### config.mk
export PLATFORM = ihp-sg13g2
export DESIGN_NAME = hazard_stall_unit
export DESIGN_NICKNAME = d
export VERILOG_FILES = /design/src/rtl/hazard_stall_unit.sv
export SDC_FILE = /design/constraint.sdc
export NUM_CORES = 1
export LEC_CHECK = 0
export BUFFER_PORTS_ARGS = -buffer_cell sg13g2_buf_2
export CORE_MARGIN = 20
export CORE_UTILIZATION = 53
export DETAILED_ROUTE_END_ITERATION = 16
export GPL_TIMING_DRIVEN = 0
export PLACE_DENSITY = 0.95
export SETUP_SLACK_MARGIN = 0.4
export SYNTH_ARGS = -nofsm -noshare
export SYNTH_HDL_FRONTEND = slang
export SYNTH_SLANG_ARGS = --single-unit
### constraint.sdc
create_clock -name CLK -period 1.9 [get_ports CLK]
set_input_delay 0.19 -clock CLK [delete_from_list [all_inputs] [get_ports CLK]]
set_output_delay 0.19 -clock CLK [all_outputs]
set_load 0.005 [all_outputs]
### src/rtl/hazard_stall_unit.sv
// hazard_stall_unit
//   Producer-side hazard control for the RV32IM 5-stage pipeline. It tracks
//   the destination tag of every in-flight instruction in EX/MEM/WB, exports
//   those tags to the forwarding logic, raises load-use and multicycle divide
//   stalls, and inserts bubbles into ID/EX.
//
//   Parameters:
//     DIV_CYCLES     cycles a DIV/DIVU/REM/REMU occupies EX (2..63)
//
//   Ports:
//     CLK                 pipeline clock
//     RESET               synchronous, active-low reset
//     ID_INSTRUCTION      instruction currently in ID
//     ID_VALID            ID holds a real instruction
//     FLUSH               taken branch/jump in EX; kills the ID instruction
//     STALL               hold PC and IF/ID
//     BUBBLE_EX           load NOP into ID/EX this edge
//     EX_HOLD             hold ID/EX contents (divide in progress)
//     DIV_BUSY            divider occupying EX
//     EX_RD/MEM_RD/WB_RD  tracked destination tags
//     *_RD_VALID          tag valid (writes rd, rd != x0)
//     EX_IS_LOAD          EX slot holds a load
//
//   Optional build macro HAZARD_PERF_CNT_EN adds:
//     LOAD_STALL_COUNT    count of load-use stall cycles (wraps)
//     DIV_STALL_COUNT     count of EX_HOLD cycles (wraps)

module hazard_stall_unit #(
    parameter int unsigned DIV_CYCLES = 32
) (
    input  logic        CLK,
    input  logic        RESET,
    input  logic [31:0] ID_INSTRUCTION,
    input  logic        ID_VALID,
    input  logic        FLUSH,
    output logic        STALL,
    output logic        BUBBLE_EX,
    output logic        EX_HOLD,
    output logic        DIV_BUSY,
    output logic [4:0]  EX_RD,
    output logic [4:0]  MEM_RD,
    output logic [4:0]  WB_RD,
    output logic        EX_RD_VALID,
    output logic        MEM_RD_VALID,
    output logic        WB_RD_VALID,
`ifdef HAZARD_PERF_CNT_EN
    output logic [31:0] LOAD_STALL_COUNT,
    output logic [31:0] DIV_STALL_COUNT,
`endif
    output logic        EX_IS_LOAD
);

    typedef enum logic {ST_IDLE, ST_DIV_BUSY} state_t;

    typedef struct packed {
        logic [4:0] rd;
        logic       valid;
        logic       is_load;
    } slot_t;

    localparam logic [5:0] DIV_RELOAD = 6'(DIV_CYCLES - 1);

    state_t     state, state_nx;
    logic [5:0] cnt, cnt_nx;
    slot_t      ex_q, mem_q, wb_q;
    slot_t      ex_nx, mem_nx, wb_nx;

    logic [6:0] opcode;
    logic [4:0] id_rd, id_rs1, id_rs2;
    logic [2:0] funct3;
    logic [6:0] funct7;
    logic       uses_rs1, uses_rs2, writes_rd, is_load_op, is_div;
    logic       load_use;
    slot_t      id_slot;
    logic       issue, flush_ok, load_stall;

    assign opcode = ID_INSTRUCTION[6:0];
    assign id_rd  = ID_INSTRUCTION[11:7];
    assign funct3 = ID_INSTRUCTION[14:12];
    assign id_rs1 = ID_INSTRUCTION[19:15];
    assign id_rs2 = ID_INSTRUCTION[24:20];
    assign funct7 = ID_INSTRUCTION[31:25];

    always_comb begin
        uses_rs1  = 1'b0;
        uses_rs2  = 1'b0;
        writes_rd = 1'b0;
        case (opcode)
            7'b0110011: begin uses_rs1 = 1'b1; uses_rs2 = 1'b1; writes_rd = 1'b1; end
            7'b0010011: begin uses_rs1 = 1'b1; writes_rd = 1'b1; end
            7'b0000011: begin uses_rs1 = 1'b1; writes_rd = 1'b1; end
            7'b0100011: begin uses_rs1 = 1'b1; uses_rs2 = 1'b1; end
            7'b1100011: begin uses_rs1 = 1'b1; uses_rs2 = 1'b1; end
            7'b1100111: begin uses_rs1 = 1'b1; writes_rd = 1'b1; end
            7'b1101111: writes_rd = 1'b1;
            7'b0110111: writes_rd = 1'b1;
            7'b0010111: writes_rd = 1'b1;
            default: ;
        endcase
    end

    assign is_load_op = (opcode == 7'b0000011);
    assign is_div     = (opcode == 7'b0110011) && (funct7 == 7'b0000001) && funct3[2];

    // Tag stored as 0 whenever it is not valid, so bubbles and x0 writers look alike.
    always_comb begin
        id_slot         = '0;
        id_slot.valid   = ID_VALID && writes_rd && (id_rd != 5'd0);
        id_slot.rd      = id_slot.valid ? id_rd : 5'd0;
        id_slot.is_load = ID_VALID && is_load_op;
    end

    // x0 sources never match: a valid EX tag is never x0.
    assign load_use = ID_VALID && ex_q.is_load && ex_q.valid &&
                      ((uses_rs1 && (id_rs1 == ex_q.rd)) ||
                       (uses_rs2 && (id_rs2 == ex_q.rd)));

    always_comb begin
        STALL     = 1'b0;
        BUBBLE_EX = 1'b0;
        EX_HOLD   = 1'b0;
        DIV_BUSY  = 1'b0;
        state_nx  = state;
        cnt_nx    = cnt;
        ex_nx     = ex_q;
        mem_nx    = mem_q;
        wb_nx     = wb_q;
        issue     = 1'b0;
        flush_ok  = 1'b0;
        load_stall = 1'b0;

        case (state)
            ST_IDLE: begin
                issue    = 1'b1;
                flush_ok = 1'b1;
            end
            ST_DIV_BUSY: begin
                DIV_BUSY = 1'b1;
                if (cnt != 6'd0) begin
                    STALL   = 1'b1;
                    EX_HOLD = 1'b1;
                    mem_nx  = '0;
                    wb_nx   = mem_q;
                    cnt_nx  = cnt - 6'd1;
                end else begin
                    // Final divide cycle behaves like IDLE, except a younger
                    // branch cannot be in EX, so FLUSH is not honoured.
                    issue = 1'b1;
                end
            end
            default: ;
        endcase

        if (issue) begin
            state_nx = ST_IDLE;
            wb_nx    = mem_q;
            mem_nx   = ex_q;
            if (flush_ok && FLUSH) begin
                BUBBLE_EX = 1'b1;
                ex_nx     = '0;
            end else if (load_use) begin
                STALL      = 1'b1;
                BUBBLE_EX  = 1'b1;
                load_stall = 1'b1;
                ex_nx      = '0;
            end else begin
                ex_nx = id_slot;
                if (ID_VALID && is_div) begin
                    state_nx = ST_DIV_BUSY;
                    cnt_nx   = DIV_RELOAD;
                end
            end
        end
    end

    always_ff @(posedge CLK) begin
        if (!RESET) begin
            state <= ST_IDLE;
            cnt   <= '0;
            ex_q  <= '0;
            mem_q <= '0;
            wb_q  <= '0;
        end else begin
            state <= state_nx;
            cnt   <= cnt_nx;
            ex_q  <= ex_nx;
            mem_q <= mem_nx;
            wb_q  <= wb_nx;
        end
    end

    assign EX_RD        = ex_q.rd;
    assign MEM_RD       = mem_q.rd;
    assign WB_RD        = wb_q.rd;
    assign EX_RD_VALID  = ex_q.valid;
    assign MEM_RD_VALID = mem_q.valid;
    assign WB_RD_VALID  = wb_q.valid;
    assign EX_IS_LOAD   = ex_q.is_load;

`ifdef HAZARD_PERF_CNT_EN
    always_ff @(posedge CLK) begin
        if (!RESET) begin
            LOAD_STALL_COUNT <= '0;
            DIV_STALL_COUNT  <= '0;
        end else begin
            if (load_stall) LOAD_STALL_COUNT <= LOAD_STALL_COUNT + 32'd1;
            if (EX_HOLD)    DIV_STALL_COUNT  <= DIV_STALL_COUNT + 32'd1;
        end
    end
`endif

endmodule

### ihp-sg13g2_excerpts/config.mk
# Some lines of ihp-sg13g2/config.mk
# A value set with ?= is a default, which the design's own settings replace.
export DONT_USE_CELLS += \
sg13g2_lgcp_1 \
sg13g2_sighold \
sg13g2_slgcp_1 \
sg13g2_dfrbp_2
export IO_PLACER_V ?= Metal2
export IO_PLACER_H ?= Metal3
export CORE_MARGIN ?= 17.5
export PLACE_DENSITY ?= 0.65
export MIN_ROUTING_LAYER    ?= Metal2
export MAX_ROUTING_LAYER    ?= Metal5
### ihp-sg13g2_excerpts/tech.lef
# Some lines of ihp-sg13g2/lef/sg13g2_tech.lef
LAYER Metal1
  TYPE ROUTING ;
  DIRECTION HORIZONTAL ;
  PITCH 0.42 ;
  WIDTH 0.16 ;
END Metal1
LAYER Metal2
  TYPE ROUTING ;
  DIRECTION VERTICAL ;
  PITCH 0.48 ;
  WIDTH 0.20 ;
END Metal2
LAYER Metal3
  TYPE ROUTING ;
  DIRECTION HORIZONTAL ;
  PITCH 0.42 ;
  WIDTH 0.20 ;
END Metal3
LAYER Metal4
  TYPE ROUTING ;
  DIRECTION VERTICAL ;
  PITCH 0.48 ;
  WIDTH 0.20 ;
END Metal4
LAYER Metal5
  TYPE ROUTING ;
  DIRECTION HORIZONTAL ;
  PITCH 0.42 ;
  WIDTH 0.20 ;
END Metal5
# Some lines of ihp-sg13g2/lef/sg13g2_stdcell.lef
SITE CoreSite
  CLASS CORE ;
  SIZE 0.48 BY 3.78 ;
END CoreSite
### ihp-sg13g2_excerpts/setRC.tcl
# Some lines of ihp-sg13g2/setRC.tcl
# Resistance in kohm and capacitance in pF, per um of wire. Final timing uses extracted values instead.
set_layer_rc -layer Metal2 -resistance 2.53519E-03 -capacitance 1.69121E-04
set_layer_rc -layer Metal3 -resistance 1.54329E-03 -capacitance 1.82832E-04
set_layer_rc -layer Metal4 -resistance 6.31424E-04 -capacitance 1.66454E-04
set_layer_rc -layer Metal5 -resistance 6.84051E-04 -capacitance 8.57431E-05
set_wire_rc -signal -resistance 2.07259E-03 -capacitance 1.73072E-04
set_wire_rc -clock -resistance 2.48603E-03 -capacitance 1.44812E-04
### ihp-sg13g2_excerpts/cells.lib
/* Parts of the Liberty data used for synthesis and timing (excerpt, values as in the source). It
   holds, for a selection of cell families, the type with the most total area after synthesis of run
   1. It also covers part of the worst setup path after synthesis of run 1. Delay tables are given
   for some arcs of that path. The other tables are samples, cut to their first index points.
   Everything else is left out. */
/* ihp-sg13g2/lib/sg13g2_stdcell_typ_1p20V_25C.lib */
library (sg13g2_stdcell_typ_1p20V_25C) {
  delay_model : table_lookup;
  capacitive_load_unit (1,pf);
  leakage_power_unit : "1pW";
  time_unit : "1ns";
  voltage_unit : "1V";
  nom_temperature : 25;
  nom_voltage : 1.2;
  operating_conditions (sg13g2_stdcell_typ_1p20V_25C) {
    process : 1;
    temperature : 25;
    voltage : 1.2;
  }
  lu_table_template (TIMING_DELAY_7x7ds1) {
    variable_1 : input_net_transition;
    variable_2 : total_output_net_capacitance;
  }
  power_lut_template (passive_POWER_7x1ds1) {
    variable_1 : input_transition_time;
  }
  cell (sg13g2_and4_1) {
    area : 14.5152;
    pin (X) {
      direction : "output";
      function : "(A*B*C*D)";
      timing () {
        related_pin : "D";
        timing_sense : positive_unate;
        timing_type : combinational;
        cell_rise (TIMING_DELAY_7x7ds1) {
          index_1 ("0.0186, 0.0966, 0.174, 0.3294, 0.6408, 1.263, 2.5074");
          index_2 ("0.001, 0.0234, 0.039, 0.0648, 0.108, 0.18, 0.3");
          values ( \
            "0.139669, 0.222515, 0.268042, 0.340424, 0.460277, 0.659686, 0.992166", \
            "0.167619, 0.250848, 0.296248, 0.368772, 0.488779, 0.688332, 1.02136", \
            "0.188147, 0.272422, 0.317811, 0.390374, 0.51056, 0.710065, 1.04319", \
            "0.219707, 0.306693, 0.352879, 0.425586, 0.545731, 0.74549, 1.07782", \
            "0.266848, 0.358678, 0.406037, 0.478739, 0.599117, 0.799065, 1.13135", \
            "0.328531, 0.433812, 0.482444, 0.556144, 0.67682, 0.876498, 1.209", \
            "0.406744, 0.535035, 0.590055, 0.667628, 0.790693, 0.991839, 1.32368" \
          );
        }
      }
    }
    pin (A) {
      direction : "input";
      capacitance : 0.00236977;
    }
    pin (B) {
      direction : "input";
      capacitance : 0.00249579;
    }
    pin (C) {
      direction : "input";
      capacitance : 0.00249119;
    }
    pin (D) {
      direction : "input";
      capacitance : 0.00249915;
    }
  }
  cell (sg13g2_dfrbpq_1) {
    area : 48.9888;
    cell_leakage_power : 510.516;
    pin (Q) {
      direction : "output";
      function : "IQ";
      timing () {
        related_pin : "CLK";
        timing_sense : non_unate;
        timing_type : rising_edge;
        cell_fall (TIMING_DELAY_7x7ds1) {
          index_1 ("0.0186, 0.0966, 0.174, 0.3294, 0.6408, 1.263, 2.5074");
          index_2 ("0.001, 0.0234, 0.039, 0.0648, 0.108, 0.18, 0.3");
          values ( \
            "0.154285, 0.209118, 0.243731, 0.300859, 0.396453, 0.555453, 0.820278", \
            "0.191894, 0.246853, 0.281603, 0.338701, 0.434144, 0.593605, 0.857955", \
            "0.217177, 0.272107, 0.306819, 0.363899, 0.459339, 0.618299, 0.883161", \
            "0.253708, 0.308658, 0.343414, 0.400468, 0.495945, 0.654813, 0.919667", \
            "0.304544, 0.359502, 0.394272, 0.451322, 0.546755, 0.705678, 0.97054", \
            "0.373717, 0.428682, 0.463415, 0.520528, 0.615938, 0.774976, 1.03977", \
            "0.460282, 0.51517, 0.549932, 0.607023, 0.702482, 0.861511, 1.12629" \
          );
        }
      }
    }
    pin (CLK) {
      direction : "input";
      capacitance : 0.00276968;
      internal_power () {
        rise_power (passive_POWER_7x1ds1) {
          index_1 ("0.0186, 0.0966");
          values ( \
            "0.0110468, 0.0106605" \
          );
        }
      }
    }
    pin (D) {
      direction : "input";
      capacitance : 0.00141962;
    }
    pin (RESET_B) {
      direction : "input";
      capacitance : 0.00508666;
    }
    ff (IQ,IQN) {
      clear : "RESET_B'";
      clocked_on : "CLK";
      next_state : "D";
    }
  }
  cell (sg13g2_nand3_1) {
    area : 9.072;
    pin (Y) {
      direction : "output";
      function : "!(A*B*C)";
      timing () {
        related_pin : "B";
        timing_sense : negative_unate;
        timing_type : combinational;
        cell_rise (TIMING_DELAY_7x7ds1) {
          index_1 ("0.0186, 0.0966, 0.174, 0.3294, 0.6408, 1.263, 2.5074");
          index_2 ("0.001, 0.0234, 0.039, 0.0648, 0.108, 0.18, 0.3");
          values ( \
            "0.0295372, 0.0930953, 0.136422, 0.208544, 0.327595, 0.527243, 0.85908", \
            "0.057047, 0.136423, 0.18092, 0.252667, 0.372284, 0.571684, 0.903882", \
            "0.0721303, 0.171405, 0.220565, 0.294749, 0.414805, 0.614123, 0.946171", \
            "0.0919035, 0.226326, 0.287454, 0.373062, 0.500542, 0.702267, 1.03455", \
            "0.116275, 0.306293, 0.388494, 0.499949, 0.652717, 0.873069, 1.21365", \
            "0.142293, 0.409546, 0.527117, 0.676919, 0.880621, 1.15463, 1.53984", \
            "0.164137, 0.535143, 0.703779, 0.922972, 1.20536, 1.57533, 2.06682" \
          );
        }
      }
    }
    pin (A) {
      direction : "input";
      capacitance : 0.00287977;
    }
    pin (B) {
      direction : "input";
      capacitance : 0.00300949;
    }
    pin (C) {
      direction : "input";
      capacitance : 0.00297917;
    }
  }
  cell (sg13g2_o21ai_1) {
    area : 9.072;
    cell_leakage_power : 126.64;
    pin (Y) {
      direction : "output";
      function : "!((A1+A2)*B1)";
    }
    pin (A1) {
      direction : "input";
      capacitance : 0.00337155;
    }
    pin (A2) {
      direction : "input";
      capacitance : 0.0033406;
    }
    pin (B1) {
      direction : "input";
      capacitance : 0.00320963;
    }
  }
  cell (sg13g2_xor2_1) {
    area : 14.5152;
    cell_leakage_power : 184.817;
    pin (X) {
      direction : "output";
      function : "(A^B)";
    }
    pin (A) {
      direction : "input";
      capacitance : 0.00574527;
    }
    pin (B) {
      direction : "input";
      capacitance : 0.00513561;
    }
  }
}
**Yosys cells after proc, flatten, opt, wreduce, memory -nomap -nowiden**

Index checks and enable logic that the tools add are counted.

- Output and inout port bits: 23
- Logic and storage cells: 78
- Input bits: 36
- Flip-flop bits (word level): 27

- Multiplexer cells: 33
- Reduce and logical (&&, ||, !) cells: 21
- Equal/unequal tests: 12
- Bitwise operators: 1
- Add/sub/neg operators: 1

Operator list:

| operator | count |
|---|---|
| 2-to-1 mux 7 bit | 8 |
| 2-to-1 mux 6 bit | 6 |
| == test 7 x 6 -> 1 bit (second input constant) | 3 |
| == test 7 bit (second input constant) | 3 |
| 2-to-1 mux 1 bit | 17 |
| == test 7 x 5 -> 1 bit (second input constant) | 2 |
| logical AND 1 bit | 12 |
| == test 5 bit | 2 |
| == test 7 x 1 -> 1 bit (second input constant) | 1 |
| == test 7 x 2 -> 1 bit (second input constant) | 1 |
| OR reduction 7 bit | 1 |
| nonzero test 6 bit | 1 |
| OR reduction 6 bit | 1 |
| subtractor 6 x 1 -> 6 bit (second input constant) | 1 |
| 2-to-1 mux 5 bit | 1 |
| nonzero test 5 bit | 1 |
| nonzero test 2 bit | 2 |
| OR reduction 3 bit | 1 |
| one-hot mux 1 bit (2 select lines) | 1 |
| AND reduction 2 bit | 1 |
| logical OR 1 bit | 1 |
| NOT 1 bit | 1 |

**Longest topological paths before layout**

Gate-level depths: netlist of run 1.

- Depth after elaboration: 9
- Gate-level depth with buffers: 7
- Mapped depth without buffers: 6

**Worst setup path before layout of run 1**

No wires, ideal clock.

- Path type: flip-flop to flip-flop
- Start point: register ex_q (netlist bit EX_RD[2])
- End point: register cnt[5]
- Path buffers: 1
- Setup slack: 0.755 ns
- Data arrival time: 1.025 ns
- Data required time: 1.780 ns
- Period minus slack after synthesis: 1.145 ns
- Setup time: 0.120 ns
- Cell stages (with the launch flop): 8
- Path through: dfrbpq_1 > xor2_1 > nor4_1 > nand4_1 > a21o_1 > buf_2 > nand3_1 > and4_1

- Longest elaborated chain between the ends: 7
- Elaborated cells between the ends (all ways): 9
- Classes of those cells: eq/ne (2); mux (3); reduce/logical (4)

RTL lines:

| what | line | text |
|---|---|---|
| from (decl) | 65 | `slot_t ex_q, mem_q, wb_q;` |
| from (signal assigned) | 186 | `ex_q <= ex_nx;` |
| == test 5 bit, on equally long branches | 115, 116 |  |
| logical AND 1 bit, on equally long branches | 115, 116 |  |
| logical OR 1 bit (*) | 115 | `((uses_rs1 && (id_rs1 == ex_q.rd)) \|\|` |
| logical AND 1 bit (*) | 114 | `assign load_use = ID_VALID && ex_q.is_load && ex_q.valid &&` |
| 2-to-1 mux 6 bit (*) | 161 | `end else if (load_use) begin` |
| 2-to-1 mux 6 bit (*) | 158 | `if (flush_ok && FLUSH) begin` |
| 2-to-1 mux 6 bit (*) | 154 | `if (issue) begin` |
| to (signal assigned) | 185 | `cnt <= cnt_nx;` |
| to (decl) | 64 | `logic [5:0] cnt, cnt_nx;` |

Mark *: on every way between the ends. The rest lies on a longest branch, timed or not.
A chain may end at the register's enable or synchronous reset.

**Worst setup path after layout of run 1**

- Start point: register ex_q (netlist bit EX_RD[4])
- End point: output port BUBBLE_EX

- Longest elaborated chain between the ends: 7
- Elaborated cells between the ends (all ways): 9
- Classes of those cells: eq/ne (2); mux (3); reduce/logical (4)

RTL lines:

| what | line | text |
|---|---|---|
| == test 5 bit, on equally long branches | 115, 116 |  |
| logical AND 1 bit, on equally long branches | 115, 116 |  |
| logical OR 1 bit (*) | 115 |  |
| logical AND 1 bit (*) | 114 |  |
| 2-to-1 mux 1 bit (*) | 161 |  |
| 2-to-1 mux 1 bit (*) | 158 |  |
| 2-to-1 mux 1 bit (*) | 154 |  |
| to (decl) | 37 | `output logic BUBBLE_EX,` |

Marks and branches as above.

**Use of the excerpt's cells after synthesis of run 1**

Cells by type:

| cell type | count | total area (µm²) |
|---|---|---|
| dfrbpq_1 | 26 | 1273.7 |
| o21ai_1 | 18 | 163.3 |
| xor2_1 | 10 | 145.2 |
| nand3_1 | 6 | 54.4 |
| and4_1 | 1 | 14.5 |
| other types (19) | 82 | 734.8 |
| all cells | 143 | 2385.9 |

**Cell delays on the worst setup path before layout of run 1**

No wires, ideal clock.

- Path type: flip-flop to flip-flop
- Launch clock arrival: 0.0000 ns

Arcs:

| cell type | arc | transitions | input slew (ns) | output load (pF) | cell delay (ns) |
|---|---|---|---|---|---|
| dfrbpq_1 | CLK -> Q | rise -> fall | 0.0000 | 0.0217 | 0.1961 |
| xor2_1 | A -> X | fall -> fall | 0.0739 | 0.0030 | 0.1138 |
| nor4_1 | A -> Y | fall -> rise | 0.0471 | 0.0031 | 0.1504 |
| nand4_1 | D -> Y | rise -> fall | 0.1175 | 0.0058 | 0.1525 |
| a21o_1 | A1 -> X | fall -> fall | 0.1100 | 0.0026 | 0.1299 |
| buf_2 | A -> X | fall -> fall | 0.0270 | 0.0208 | 0.0916 |
| nand3_1 | B -> Y | fall -> rise | 0.0445 | 0.0026 | 0.0435 |
| and4_1 | D -> X | rise -> rise | 0.0359 | 0.0014 | 0.1474 |

- Data arrival time: 1.0251 ns
- Data required time: 1.7800 ns
- Setup slack: 0.7549 ns

==> results of run 1 <==
-- synthesized netlist by cell type --
| master | n | area [um^2] |
|---|---|---|
| a21o_1 | 1 | 12.70 |
| a21oi_1 | 6 | 54.43 |
| a21oi_2 | 1 | 14.52 |
| a221oi_1 | 1 | 14.52 |
| and2_1 | 13 | 117.9 |
| and4_1 | 1 | 14.52 |
| buf_2 | 1 | 9.072 |
| buf_8 | 1 | 23.59 |
| dfrbpq_1 | 26 | 1274 |
| inv_1 | 12 | 65.32 |
| nand2_1 | 16 | 116.1 |
| nand2b_1 | 1 | 9.072 |
| nand3_1 | 6 | 54.43 |
| nand3b_1 | 3 | 38.10 |
| nand4_1 | 5 | 54.43 |
| nor2_1 | 4 | 29.03 |
| nor2_2 | 1 | 10.89 |
| nor2b_1 | 2 | 18.14 |
| nor3_1 | 7 | 63.50 |
| nor4_1 | 5 | 54.43 |
| nor4_2 | 1 | 21.77 |
| o21ai_1 | 18 | 163.3 |
| tiehi | 1 | 7.258 |
| xor2_1 | 10 | 145.2 |
-- through the flow --
stage                     power [mW]    util  worst slack, ps  cells  instance area [um^2]
after global placement        0.8029  0.7152            525.2    223                  3066
after global routing          0.9875  0.7533            271.9    238                  3230
after floorplan               0.7725       -            754.9    168                  2567
after detailed placement      0.8053  0.7186            516.4    225                  3081
final                         0.9574  0.7533            381.2    238                  3230
after CTS                     0.9553  0.7393            401.1    233                  3170
-- path summary, 6_finish.rpt --
kind	from	end	slack, ps	cells past startpoint
setup reg to reg	cnt[4]	EX_RD[1]	550	7
hold / removal	RESET	WB_RD[1]	150	2
hold reg to reg	MEM_RD[4]	WB_RD[4]	290	1
setup / recovery	EX_RD[4]	BUBBLE_EX	380	7
-- cells by family after synthesis --
logic type / after synthesis
AO/OA/AOI/OAI: 27
XOR/XNOR: 10
buffers and inverters: 14
flip-flops: 26
other: 1
AND/OR/NAND/NOR: 65
-- what timing repair did --
item / CTS / global route
pin swaps: 1 / 7
cloned: 0 / 0
gates resized for setup: 4 / 5
setup buffers: 1 / 5
endpoints found under the setup margin: 2 / 3
-- sequential cells by signal (all words and copies together), names as in the netlist, 5 cells and up --
name,cells
WB_RD,5
EX_RD,5
cnt,6
MEM_RD,5
-- cell usage in the layout, fill, tap and decap left out, types with 6 or more instances in the layout --
master,n
tiehi,26
o21ai_1,18
buf_1,7
xor2_1,10
dfrbpq_1,21
nand2_1,16
inv_1,14
nor3_1,7
buf_2,60
and2_1,13
nand3_1,6
-- power breakdown --
group          switching, mW  internal, mW
clock network          0.108        0.0562
registers           0.000511         0.733
logic                 0.0308        0.0291
-- worst max-delay path: cells and delay by family, from the launching register on --
kind / cells / cell delay, ps
xor+xnor: 1 / 120
simple gates: 2 / 340
buf+inv: 2 / 190
compound gates: 2 / 260
flops: 1 / 230
-- layer usage --
layer | GRT usage | vias to the layer above | routed length [um]
Metal1 | - | 673 | -
Metal2 | 0.1742 | 559 | 3094
Metal3 | 0.09112 | 39 | 2129
Metal4 | 0 | 0 | 171
Metal5 | 0 | - | 0
-- layout make-up --
type	count	area [um^2]	share of cell area
tie cells	26	188.7	0.05843
repair buffers	63	564.3	0.1747
plain buffers	2	38.10	0.01180
clock inverters	2	10.89	0.003371
inverters	12	65.32	0.02022
multi-input cells	102	1034	0.3202
flip-flops and latches	26	1283	0.3972
clock buffers	5	45.36	0.01404
==> out/qor.csv, run 1 <==
metric,value,unit
Placer Congestion,0.5776,
Slew Limit Fails,0,
final hold slack,145.3,ps
CP startpoint kind,register,
area growth from synthesis to layout,35.36,%
critical path's slowest cell,dfrbpq_2,
# diodes,0,
worst path cell trace,xor2_1 -> nor4_2 -> nand3_1 -> a21o_1 -> buf_4 -> o21ai_1 -> buf_2,
via count,1271,
share of layout cells above drive strength 1,0.3109,
CTS Hold Buffers Added,0,
Fmax,0.6584,GHz
CTS tree,done,
setup TNS,0,ps
post-synthesis register bit count,26,
total gr overflow,0,
max cap viols,0,
crit path kind,register to output pin,
Max VDD drop,3.305,mV
DRC,0,
max-fanout violation count,0,
"Req. time, crit path",1710,ps
post-synthesis xor/xnor area fraction,0.06084,
TritonCTS buffer count,5,
Bufs on Longest Clock Path,2,
initial DRC count,151,
complex-gate fraction of the synthesized area,0.1087,
via/cell ratio,5.340,
Final Setup Violations,0,
Boundary Pins,59,
post-detail-place hpwl,4265,um
number of port buffers,55,
Worst slew margin,0.8843,
Synth Warn #,1,
vias in the first global route,1205,
Total Routing Usage GR,0.06359,
"Arr. time, crit path",1330,ps
clk_skew,16.21,ps
DRT antenna net count,0,
synthesized cell area,2386,um^2
Die Span Y,107.1,um
largest net degree at the start of global routing,9,
first-pass GRT wire length,7819,um
synth unique cells,24,
average cell area after synthesis,16.68,um^2
Final Hold Viols,0,
CP endpoint kind,output pin,
clock root cell,buf_2,
main combinational cell family by area after synthesis,simple AND/OR/NAND/NOR gates,
Final Cycle Share,0.7993,
H-tree levels,2,
initial antenna violation count,0,
Tmin final,1519,ps
starting density of the core,0.5565,
status,completed,
cell count after synthesis,143,
Power Density,296.4,nW/um^2
Die W,107.1,um
clock transition at the registers of the reported paths,70,ps
sequential area share after synthesis,0.5338,
FILL cells,200,
Worst-Margin Slew,290.1,ps
RSZ-0062 raised after global routing,yes,
TAP cells,0,
simple-gate share of the synthesized area,0.2525,
wire length per cell,22.66,um
Die ar.,11470,um^2
Initial DRT Pass Iterations,4,
post-synthesis mux area share,0,
Slowest Stage Delay on Critical Path,230,ps
Total Wirelength,5394,um
Hold Path Class,primary input to register,
later-pin clock latency in the skew report,200,ps
Nets,274,
Std-Cell Core Area,4287,um^2
leakage power,82.85,nW
CTS Sinks,26,
"Max FO, Critical Path",7,
row count,17,
No activity file was read; power rests on OpenSTA's default activity.
==> run 2: changes to the inputs <==
CORE_ASPECT_RATIO = 1.2   (was unset)
CORE_UTILIZATION = 49   (was 53)
PLACE_DENSITY = 0.9   (was 0.95)
clock period = 1.5 ns   (was 1.9 ns; I/O delays follow)
==> run 2 against run 1 <==
- combinational power grew 29%
- largest power group unchanged
- worst setup slack lost 340 ps
- via count shrank 1.7%
==> out/qor.csv, run 2 (synthesis results as in run 1) <==
metric,value,unit,change
"commonest non-fill, non-tap cell in the layout",buf_2,,
status,completed,,
Post-Layout Cell Count,243,,+2.1%
TritonCTS buffer count,5,,unchanged
Max VDD drop,2.857,mV,-14%
max reg flops,6,,unchanged
Sw Ratio,0.1407,,-0.004464
flop2flop setup slack,70,ps,-480 ps
DRC,0,,unchanged
FILL cells,213,,+6.5%
placed cells,225,,unchanged
final hold slack,106.1,ps,-39.15 ps
later-pin clock latency in the skew report,200,ps,about the same
via count,1250,,-1.7%
"Arr. time, crit path",1310,ps,-20 ps
Initial DRT Pass Iterations,4,,unchanged
total gr overflow,0,,unchanged
Seq pwr share,0.726,,-0.040
Worst slew margin,0.8871,,+0.002813
wire length per cell,22.14,um,-2.3%
Die W,103.7,um,-3.2%
worst path cell trace,xor2_1 -> nor4_2 -> nand3_1 -> a21o_1 -> buf_8 -> o21ai_1 -> buf_2,,
most frequent cells in the layout,"buf_2 (55), tiehi (26), dfrbpq_1 (22)",,
first-pass GRT wire length,8020,um,+2.6%
Std-Cell Core Area,4551,um^2,+6.1%
CP endpoint kind,output pin,,
FF-to-FF End,cnt[5],,
CP top delay family,simple AND/OR/NAND/NOR gates,,
# diodes,0,,unchanged
Total Routing Usage GR,0.06298,,-0.0006033
"Req. time, crit path",1350,ps,-360 ps
row count,19,,+2
CTS Sinks,26,,unchanged
CTS tree,done,,
initial DRC count,123,,-19%
largest net degree at the start of global routing,9,,unchanged
Crit. Startpoint,EX_RD[3],,
clock root cell,buf_4,,
Reg2Reg Depth,9,,+2
max cap viols,0,,unchanged
post-detail-place hpwl,4038,um,-5.3%
combinational share of power,0.060,,-0.003
Tmin final,1460,ps,
crit path kind,register to output pin,,
CP startpoint kind,register,,
Die Span Y,116.4,um,+8.7%
capture point of the worst path,BUBBLE_EX,,
Final Setup Violations,0,,unchanged
switching power,0.1815,mW,+31%
clock transition at the registers of the reported paths,40,ps,-30 ps
Hold Path Class,primary input to register,,
Final Hold Viols,0,,unchanged
RSZ-0062 raised after global routing,yes,,
vias in the first global route,1255,,+4.1%
starting density of the core,0.5243,,-0.03217
Clock power frac,0.214,,+0.043
DRT antenna net count,0,,unchanged
H-tree levels,2,,unchanged
TAP cells,0,,unchanged
Slowest Stage Delay on Critical Path,200,ps,-30 ps
share of layout cells above drive strength 1,0.3169,,+0.005948
leakage power,95.74,nW,+16%
CTS Hold Buffers Added,0,,unchanged
Total Wirelength,5379,um,-0.28%
Fmax,0.6851,GHz,
clk_skew,6.237,ps,-9.975 ps
number of port buffers,55,,unchanged
Bufs on Longest Clock Path,2,,unchanged
Placer Congestion,0.5664,,-1.9%
Critical path buffers and inverters,2,,unchanged
Boundary Pins,59,,unchanged
worst reg2reg path startpoint,EX_RD[3],,
Top reg by flops,cnt,,
Slew Limit Fails,0,,unchanged
via/cell ratio,5.144,,-3.7%
Worst-Margin Slew,283.1,ps,-7.053 ps
Die ar.,12070,um^2,+5.3%
critical path's slowest cell,dfrbpq_2,,
"Max FO, Critical Path",4,,-3
Nets,278,,+1.5%
initial antenna violation count,0,,unchanged
max-fanout violation count,0,,unchanged
critical path depth,7,,unchanged
Power Density,384.3,nW/um^2,+30%
area growth from synthesis to layout,40.68,%,
Final Cycle Share,0.9731,,
Int Power,1.108,mW,+35%
[run 2: cell types whose count changed in the layout (fill, tap and decap cells not counted), sizes merged]
cell | previous run | this run
buf | 70 | 75
[run 2: power by group through the flow]
stage	clock (mW)	sequential (mW)	combinational, mW
after detailed placement	0	0.949	0.0706
final	0.276	0.937	0.0770
after global routing	0.311	0.935	0.0849
after CTS	0.288	0.936	0.0727
after global placement	0	0.949	0.0676
after floorplan	0	0.949	0.0296
[run 2: area by class of cell]
cell class / instances / area [um^2] / area share
buffer: 2 / 47.17 / 0.01405
clock buffer: 6 / 79.83 / 0.02378
clock inverter: 2 / 10.89 / 0.003243
inverter: 12 / 65.32 / 0.01946
multi-input combinational: 102 / 1045 / 0.3114
sequential: 26 / 1281 / 0.3816
tie: 26 / 188.7 / 0.05622
timing repair buffer: 67 / 638.7 / 0.1903
[run 2: stage by stage]
stage	utilization	total power, mW	area (um^2)	worst slack [ps]	setup TNS [ps]
4_1_cts	0.7333	1.296	3337	48.08	0
3_5_place_dp	0.6778	1.020	3084	115.9	0
2_1_floorplan	-	0.9788	2571	400.5	0
5_1_grt	0.7376	1.331	3357	-73.80	-257.8
6_report	0.7376	1.290	3357	40.32	0
3_3_place_gp	0.6746	1.017	3070	214.1	0
[run 2: timing repair]
action	in CTS	in global routing
pin swaps	8	6
setup buffers	9	1
endpoints found under the setup margin	17	22
gates resized for setup	10	3
[run 2: worst reg2reg max path, delay by kind of cell (launching register included)]
family                 cells  stage delay, ps
AO/OA/AOI/OAI              1             160
XOR/XNOR                   1             110
AND/OR/NAND/NOR            4             560
buffers and inverters      3             270
flip-flops                 1             200
[run 2: routing by layer]
layer,GRT usage,wire (um)
Metal5,0,0
Metal3,0.09841,2305
Metal2,0.1614,2880
Metal4,0,193
[run 2: how the worst min path moves through the flow]
stage / from / endpoint / slack [ps] / depth (start not counted)
global placement: MEM_RD[1] / WB_RD[1] / 260 / 1
global route: RESET / WB_RD[1] / 90 / 2
finish: RESET / WB_RD[1] / 110 / 2
CTS: RESET / WB_RD[1] / 100 / 2
floorplan: ID_INSTRUCTION[9] / EX_RD[2] / 260 / 2
detailed placement: MEM_RD_VALID / WB_RD_VALID / 260 / 1
==> run 3: changes to the inputs <==
CORE_ASPECT_RATIO = unset   (was 1.2)
==> run 3 against run 2 <==
- sequential share of layout area up 0.088 points
- clock skew about the same
- die area down 0.19%
- hold slack worse by 3.4 ps
- via count up 0.80%
- clock-buffer cell count down 1
- cell count up 0.41%
- routed wire length up 3.1%
- critical path depth up 1
- non-clock buffer count up 2
- register-to-register slack better by 130 ps
- combinational power up 0.5%
- largest power group unchanged
==> out/qor.csv, run 3 (synthesis results as in run 1) <==
metric,value,unit,change
max reg flops,6,,unchanged
clk_skew,6.398,ps,+0.1617 ps
Fmax,0.7062,GHz,+3.1%
switching power,0.1849,mW,+1.9%
FILL cells,218,,+2.3%
Std-Cell Core Area,4473,um^2,-1.7%
max cap viols,0,,unchanged
"Max FO, Critical Path",4,,unchanged
Power Density,382.9,nW/um^2,-0.36%
FF-to-FF End,EX_RD[3],,
CTS Hold Buffers Added,0,,unchanged
row count,17,,-2
Die ar.,12050,um^2,-0.19%
Total Routing Usage GR,0.06151,,-0.001474
Metal3 WL,2259,um,-2.0%
Int Power,1.101,mW,-0.66%
Reg2Reg Depth,10,,+1
Worst Hold End,WB_RD[0],,
Clock power frac,0.212,,-0.002
total gr overflow,0,,unchanged
via count,1260,,+0.80%
vias in the first global route,1182,,-5.8%
Initial DRT Pass Iterations,4,,unchanged
final hold slack,102.8,ps,-3.384 ps
Slew Limit Fails,0,,unchanged
starting density of the core,0.5335,,+0.009146
Top reg by flops,cnt,,
DRC,0,,unchanged
Final Hold Viols,0,,unchanged
CP endpoint kind,output pin,,
"commonest non-fill, non-tap cell in the layout",buf_2,,
wire length per cell,22.74,um,+2.7%
WHS Path Cells,2,,unchanged
crit path kind,register to output pin,,
Nets,280,,+0.72%
Worst slew margin,0.9183,,+0.03116
number of port buffers,55,,unchanged
Boundary Pins,59,,unchanged
Final Cycle Share,0.9440,,-0.02913
TAP cells,0,,unchanged
TritonCTS buffer count,5,,unchanged
Crit. Startpoint,EX_RD[0],,
worst reg2reg path startpoint,EX_RD[0],,
max-fanout violation count,0,,unchanged
Seq pwr share,0.728,,+0.002
"Req. time, crit path",1350,ps,about the same
# diodes,0,,unchanged
Max VDD drop,3.647,mV,+28%
DRT antenna net count,0,,unchanged
Die W,109.8,um,+5.9%
share of layout cells above drive strength 1,0.3361,,+0.01919
Hold Path Class,primary input to register,,
Die Span Y,109.8,um,-5.7%
CTS tree,done,,
setup TNS,0,ps,unchanged
Pwr Total,1.286,mW,-0.30%
flop2flop setup slack,200,ps,+130 ps
first-pass GRT wire length,7920,um,-1.2%
Hold Path Origin,RESET,,
Tmin final,1416,ps,-43.70 ps
Metal2 WL,3114,um,+8.1%
area growth from synthesis to layout,40.76,%,about the same
Worst-Margin Slew,204.9,ps,-78.12 ps
clock root cell,buf_4,,
RSZ-0062 raised after global routing,yes,,
later-pin clock latency in the skew report,200,ps,about the same
CP startpoint kind,register,,
Metal4 WL post-DR,158,um,-18%
leakage power,87.15,nW,-9.0%
most frequent cells in the layout,"buf_2 (56), tiehi (26), dfrbpq_1 (20)",,
Sw Ratio,0.1438,,+0.003069
via/cell ratio,5.164,,+0.39%
largest net degree at the start of global routing,9,,unchanged
Final Setup Violations,0,,unchanged
initial DRC count,138,,+12%
H-tree levels,2,,unchanged
Bufs on Longest Clock Path,2,,unchanged
Placer Congestion,0.5745,,+1.4%
post-detail-place hpwl,4307,um,+6.7%
clock transition at the registers of the reported paths,50,ps,about the same
Total Wirelength,5548,um,+3.1%
CTS Sinks,26,,unchanged
status,completed,,
combinational share of power,0.060,,about the same
"Arr. time, crit path",1270,ps,-40 ps
initial antenna violation count,0,,unchanged
==> run 3: cell count changes in the layout (fill, tap and decap cells not counted), sizes merged <==
cell,change
buf,+1
==> run 3: worst max-delay path by stage <==
stage	cells after the start	end
after detailed placement	6	EX_RD[4]
after CTS	7	BUBBLE_EX
after global placement	5	EX_RD[2]
after floorplan	7	cnt[5]
final	8	BUBBLE_EX
after global routing	8	BUBBLE_EX
==> run 3: what timing repair did <==
item                       4_1_cts  5_1_grt
resized for setup                5       11
setup endpoints to repair       16       22
pin swaps                        7        7
setup buffers                    8        4
==> run 3: power groups by stage <==
stage                     clock, mW  sequential, mW  combinational [mW]
final                         0.272           0.937              0.0774
after global routing          0.306           0.935              0.0852
after CTS                     0.280           0.936              0.0732
after detailed placement          0           0.949              0.0709
after global placement            0           0.949              0.0678
after floorplan                   0           0.949              0.0296
==> run 3: layout make-up <==
cell class	count	area, um^2	share of cell area
flip-flops and latches	26	1285	0.3825
multi-input cells	102	1049	0.3123
repair buffers	69	640.5	0.1907
tie cells	26	188.7	0.05619
clock buffers	5	72.58	0.02161
inverters	12	65.32	0.01945
plain buffers	2	47.17	0.01405
clock inverters	2	10.89	0.003241
==> run 3: critical path, cell delays in order (launching register included) <==
cell and delay (ps):
dfrbpq_2 200, buf_1 70, xor2_1 110, nor4_2 150, nand3_1 130, a21o_1 140
buf_8 80, o21ai_1 90, buf_2 100
==> run 3: routing by layer <==
layer | vias up | part of all wire | global-route usage
Metal1 | 689 | - | -
Metal4 | 3 | 0.028 | 0
Metal5 | - | 0.0029 | 0
Metal3 | 40 | 0.41 | 0.09276
Metal2 | 528 | 0.56 | 0.1623
==> run 3: through the flow <==
step / cell area [um^2] / std cells / worst slack, ps / utilization
after floorplan: 2571 / 168 / 400.5 / -
after global placement: 3070 / 223 / 212.9 / 0.6864
after detailed placement: 3084 / 225 / 111.3 / 0.6897
after CTS: 3275 / 240 / 56.88 / 0.7323
after global routing: 3358 / 244 / 2.120 / 0.7509
final: 3358 / 244 / 84.01 / 0.7509
